<file path="config.mk">
export PLATFORM = asap7
export DESIGN_NAME = matrix_mac_sequencer
export DESIGN_NICKNAME = d
export VERILOG_FILES = /design/src/rtl/matrix_mac_sequencer.sv
export SDC_FILE = /design/constraint.sdc
export NUM_CORES = 2
export LEC_CHECK = 0
export ABC_AREA = 1
export BUFFER_PORTS_ARGS = -buffer_cell BUFx4_ASAP7_75t_R
export CAP_MARGIN = 25
export CORE_MARGIN = 1
export CORE_UTILIZATION = 62
export CORNER = TC
export DETAILED_ROUTE_END_ITERATION = 10
export GPL_TIMING_DRIVEN = 0
export PLACE_DENSITY_LB_ADDON = 0.2
export SLEW_MARGIN = 20
export SYNTH_ARGS = -nofsm -noshare
export SYNTH_HDL_FRONTEND = slang
export SYNTH_SLANG_ARGS = --single-unit
</file>
<file path="constraint.sdc">
# times in ps, capacitances in fF
create_clock -name clock -period 1200 [get_ports clock]
set_clock_uncertainty 20 [all_clocks]
set_input_delay 240 -clock clock [delete_from_list [all_inputs] [get_ports clock]]
set_output_delay 240 -clock clock [all_outputs]
set_load 10 [all_outputs]
</file>
<file path="src/rtl/matrix_mac_sequencer.sv">
`default_nettype none
// ============================================================================
// matrix_mac_sequencer : walks i/j/k over C = A x B, one MAC per cycle, and
// writes each finished C[i][j]. Optional macro: MATMUL_SATURATE_EN (clamp).
// Revision: 1.0
// ============================================================================
module matrix_mac_sequencer #(
  parameter int AROWS     = 3,
  parameter int ACOLUMNS  = 3,
  parameter int BCOLUMNS  = 3,
  parameter int WIDTH_BIT = 32,
  parameter int ACC_WIDTH = 72
) (
  input  logic                        clock,
  input  logic                        reset,
  input  logic                        start,
  input  logic                        hold,
  output logic        [WIDTH_BIT-1:0] i,
  output logic        [WIDTH_BIT-1:0] j,
  output logic        [WIDTH_BIT-1:0] k,
  input  logic signed [WIDTH_BIT-1:0] Aik,
  input  logic signed [WIDTH_BIT-1:0] Bkj,
  output logic                        ena,
  output logic                        busy,
  output logic                        c_wr_en,
  output logic        [WIDTH_BIT-1:0] c_row,
  output logic        [WIDTH_BIT-1:0] c_col,
  output logic signed [WIDTH_BIT-1:0] c_data,
  output logic                        done
);

  typedef enum logic [0:0] {
    ST_IDLE = 1'b0,
    ST_RUN  = 1'b1
  } state_t;

  localparam logic [WIDTH_BIT-1:0] K_LAST = WIDTH_BIT'(ACOLUMNS - 1);
  localparam logic [WIDTH_BIT-1:0] J_LAST = WIDTH_BIT'(BCOLUMNS - 1);
  localparam logic [WIDTH_BIT-1:0] I_LAST = WIDTH_BIT'(AROWS - 1);
  localparam logic [WIDTH_BIT-1:0] ONE    = WIDTH_BIT'(1);

  state_t                        state_q, state_d;
  logic        [WIDTH_BIT-1:0]   i_q, i_d;
  logic        [WIDTH_BIT-1:0]   j_q, j_d;
  logic        [WIDTH_BIT-1:0]   k_q, k_d;
  logic signed [ACC_WIDTH-1:0]   acc_q, acc_d;
  logic                          c_wr_en_q, c_wr_en_d;
  logic        [WIDTH_BIT-1:0]   c_row_q, c_row_d;
  logic        [WIDTH_BIT-1:0]   c_col_q, c_col_d;
  logic signed [WIDTH_BIT-1:0]   c_data_q, c_data_d;
  logic                          done_q, done_d;

  logic signed [2*WIDTH_BIT-1:0] prod;
  logic signed [ACC_WIDTH-1:0]   prod_ext;
  logic signed [ACC_WIDTH-1:0]   sum;
  logic signed [WIDTH_BIT-1:0]   fmt_val;

  // Operands are widened first so the product is the full signed 2*WIDTH_BIT result.
  assign prod     = (2*WIDTH_BIT)'(Aik) * (2*WIDTH_BIT)'(Bkj);
  assign prod_ext = ACC_WIDTH'(prod);
  assign sum      = acc_q + prod_ext;

`ifdef MATMUL_SATURATE_EN
  localparam logic signed [ACC_WIDTH-1:0] SAT_MAX =
    {{(ACC_WIDTH-WIDTH_BIT+1){1'b0}}, {(WIDTH_BIT-1){1'b1}}};
  localparam logic signed [ACC_WIDTH-1:0] SAT_MIN =
    {{(ACC_WIDTH-WIDTH_BIT+1){1'b1}}, {(WIDTH_BIT-1){1'b0}}};

  always_comb begin
    fmt_val = sum[WIDTH_BIT-1:0];
    if (sum > SAT_MAX) begin
      fmt_val = {1'b0, {(WIDTH_BIT-1){1'b1}}};
    end else if (sum < SAT_MIN) begin
      fmt_val = {1'b1, {(WIDTH_BIT-1){1'b0}}};
    end
  end
`else
  always_comb begin
    fmt_val = sum[WIDTH_BIT-1:0];
  end
`endif

  always_comb begin
    state_d   = state_q;
    i_d       = i_q;
    j_d       = j_q;
    k_d       = k_q;
    acc_d     = acc_q;
    c_wr_en_d = 1'b0;
    c_row_d   = c_row_q;
    c_col_d   = c_col_q;
    c_data_d  = c_data_q;
    done_d    = 1'b0;

    case (state_q)
      ST_IDLE: begin
        if (start) begin
          state_d = ST_RUN;
          i_d     = '0;
          j_d     = '0;
          k_d     = '0;
          acc_d   = '0;
        end
      end
      ST_RUN: begin
        if (!hold) begin
          if (k_q != K_LAST) begin
            acc_d = sum;
            k_d   = k_q + ONE;
          end else begin
            c_data_d  = fmt_val;
            c_row_d   = i_q;
            c_col_d   = j_q;
            c_wr_en_d = 1'b1;
            acc_d     = '0;
            k_d       = '0;
            if (j_q != J_LAST) begin
              j_d = j_q + ONE;
            end else begin
              j_d = '0;
              if (i_q == I_LAST) begin
                // Last element: report done alongside its write and return to IDLE.
                done_d  = 1'b1;
                state_d = ST_IDLE;
                i_d     = '0;
              end else begin
                i_d = i_q + ONE;
              end
            end
          end
        end
      end
      default: begin
        state_d = ST_IDLE;
      end
    endcase
  end

  always_ff @(posedge clock or posedge reset) begin
    if (reset) begin
      state_q   <= ST_IDLE;
      i_q       <= '0;
      j_q       <= '0;
      k_q       <= '0;
      acc_q     <= '0;
      c_wr_en_q <= 1'b0;
      c_row_q   <= '0;
      c_col_q   <= '0;
      c_data_q  <= '0;
      done_q    <= 1'b0;
    end else begin
      state_q   <= state_d;
      i_q       <= i_d;
      j_q       <= j_d;
      k_q       <= k_d;
      acc_q     <= acc_d;
      c_wr_en_q <= c_wr_en_d;
      c_row_q   <= c_row_d;
      c_col_q   <= c_col_d;
      c_data_q  <= c_data_d;
      done_q    <= done_d;
    end
  end

  assign i       = i_q;
  assign j       = j_q;
  assign k       = k_q;
  assign busy    = (state_q == ST_RUN);
  assign ena     = busy & ~hold;
  assign c_wr_en = c_wr_en_q;
  assign c_row   = c_row_q;
  assign c_col   = c_col_q;
  assign c_data  = c_data_q;
  assign done    = done_q;

endmodule
`default_nettype wire
</file>
==> results.toml <==
[clock_tree]
cts_tree = "done"
cts_buffers = 13
ctsHoldBuffers = 0
cts_root_buffer = "BUFx8"
numClockSinks = 227
clock_latency_ps = 83
htreeDepth = 1
cts.path.max_buffers = 3
clk_pin_slew_ps = 19

[die]
die_h_um = 27.4
initial_core_util_pct = 62.9
rows = 93
die-area_um2 = 752
core_um2 = 637
io_pins = 264
die_w_um = 27.4

[yosys]
synth-seq-area-share_pct = 21.5
synth_area_leaders = "FAx1 22%, DFFASRHQNx1 21%, AND2x2 10%"
yosysTopAreaCell = "FAx1"
yosys_warnings = 1
syn_area_um2 = 401
syn-instance-count = 3383
synth.ff_latch_count = 227
synthArstFlopShare_pct = 100
ys_types = 43
synthFlopType = "DFFASRHQNx1"
avgSynthCellArea_um2 = 0.118
synth_top_area_share_pct = 21.7

[sta]
finalSetupViolCount = 0
holdWs_ps = 45.4
max_slew.worst_pin.slew_ps = 107
fin_crit_sh_pct = 97.4
rsz0062_at_grt = "no"
hold_viol = 0
fmax_ghz = 0.856
maxSlewViolCount = 0
relSlewSlack_pct = 66.4
post-route-min-period_ps = 1168

[critical_path]
required_ps = 1237
crit_path_end_kind = "register"
critPathBufInv = 7
crit_path_max_incr_delay_ps = 85
slowest_stage = "FAx1"
worstSetupPathType = "in2reg"
cpMostUsedCell = "FAx1"
cp_max_fo = 16
crit_family = "adder cells"
arrival_ps = 1205
startpoint_type = "input port"

[routing]
totalWireLength_um = 9250
vias_per_cell = 6.93
via_count = 28400
wl_m2_um = 2920
drtIter0Drc = 664
drt-wirelength-per-cell_um = 2.25
m4_length_um = 1640
routed-wl-m3_um = 4470
drtPass1Iterations = 4
antenna_left = 0
drcViolationCount = 0

[run_status]
status = "complete, no violations"

[cells_and_area]
diodes = 0
fin_nets = 4358
final_area_um2 = 449
num-fill-cells = 3676
drive_gt1_share_pct = 31.2
fin_cells = 4103
area_growth_pct = 11.9

[placement]
port_buffers = 240
gp_congestion = 0.654
dpl.hpwl_um = 7950
dp.cells = 4087
place_area_um2 = 444

[grt]
grt_pass1_wl_um = 14600
grt_overflow = 0
grt_pass1_vias = 27000
grt_max_degree = 51
grt_use_total_pct = 15.1

[run]
max-cap-violations = 0

[hold_path]
hp-class = "reg2reg"
## cell usage in the layout, fill, tap and decap left out, drive strengths merged
cell type    n
NOR2       234
MAJ          7
BUF        402
OR5          3
OR2          4
OR3         19
AND3        90
DFFASRHQN  227
AOI21       49
TIEHI      227
XOR2       229
AND2       471
INV        853
OAI22        8
OA211        4
OA21        44
AOI221       3
FA         425
AND4        25
AO221        3
AND5        23
NAND3        6
OAI21       42
NOR3         6
NAND2      253
AO22         4
AOI211       3
XNOR2       33
OR4          7
AOI22        2
AO32        28
AO21       136
## logic make-up (layout without fill, tap and decap cells)
| family | after synthesis | in the layout | synth area share, % |
|---|---|---|---|
| AND/OR/NAND/NOR | 1141 | 1141 | 25.6 |
| other | 1 | 227 | 0.0109 |
| AO/OA/AOI/OAI | 326 | 326 | 8.56 |
| flip-flops | 227 | 227 | 21.5 |
| buffers and inverters | 994 | 1255 | 12.0 |
| XOR/XNOR | 262 | 262 | 10.5 |
| adder cells (fa/ha/maj) | 432 | 432 | 21.9 |
## sequential cells by signal, summed over array words and instances, names as in the netlist
signal,flops
acc_q,32
busy,1
c_col,32
c_data,32
c_row,32
c_wr_en,1
done,1
i,32
j,32
k,32
## worst register-to-register path, delay by kind of cell (launching register included)
family | cells | stage delay [ps]
compound gates | 3 | 46
flops | 1 | 74
buf+inv | 6 | 121
fa+ha+maj | 8 | 463
simple gates | 3 | 77
xor+xnor | 2 | 90
## per-layer routing
layer  share of wire (%)  GRT usage [%]  vias to the layer above
M7                     0              0                        -
M3                    48           30.1                     2435
M4                    18           6.02                      221
M1                     -              -                     9735
M5                   2.2           1.70                       10
M2                    32           36.3                    16000
M6                  0.11              0                        0
## per-stage QoR
step	setup TNS [ps]	setup WS (ps)	util, %
floorplan	0	46.1	-
global placement	-1709	-101	69.3
detailed placement	-2382	-104	69.7
CTS	0	8.54	70.4
global route	0	1.44	70.4
finish	0	31.6	70.4
## cells in the mapped netlist, types with 42 or more instances
library cell  count
XOR2x2          228
DFFASRHQNx1     227
OA21x2           44
AND3x1           89
AND2x2          469
AO21x1          136
AOI21x1          49
INVx1           845
NOR2x1          231
BUFx2           141
NAND2x1         250
FAx1            425
OAI21x1          42
## worst paths after layout
check | depth (start not counted) | to | startpoint | slack [ps]
max in group asynchronous | 5 | k[31] | reset | 838
worst max-delay path | 25 | acc_q[31] | Bkj[8] | 32
worst max register to register | 22 | acc_q[31] | acc_q[27] | 290
worst min-delay path | 1 | k[8] | k[8] | 45
worst min register to register | 1 | k[8] | k[8] | 45
min in group asynchronous | 2 | c_row[9] | reset | 151
## area by class of cell
type / instances / area (um2) / area share [%]
clock buffer: 16 / 4.18 / 0.933
inverter: 849 / 37.3 / 8.31
clock inverter: 4 / 0.306 / 0.0683
tie: 227 / 9.93 / 2.21
tap: 233 / 6.79 / 1.51
buffer: 134 / 10.1 / 2.26
multi-input combinational: 2161 / 267 / 59.5
sequential: 227 / 86.1 / 19.2
timing repair buffer: 252 / 27.2 / 6.06
## repair_timing
item,4_1_cts,5_1_grt
pin swaps,3,14
resized for setup,0,7
setup buffers,2,5
setup endpoints to repair,7,24
Power is not shown: default switching activity piles up to over one toggle a cycle in this logic, so the estimate is an artifact.
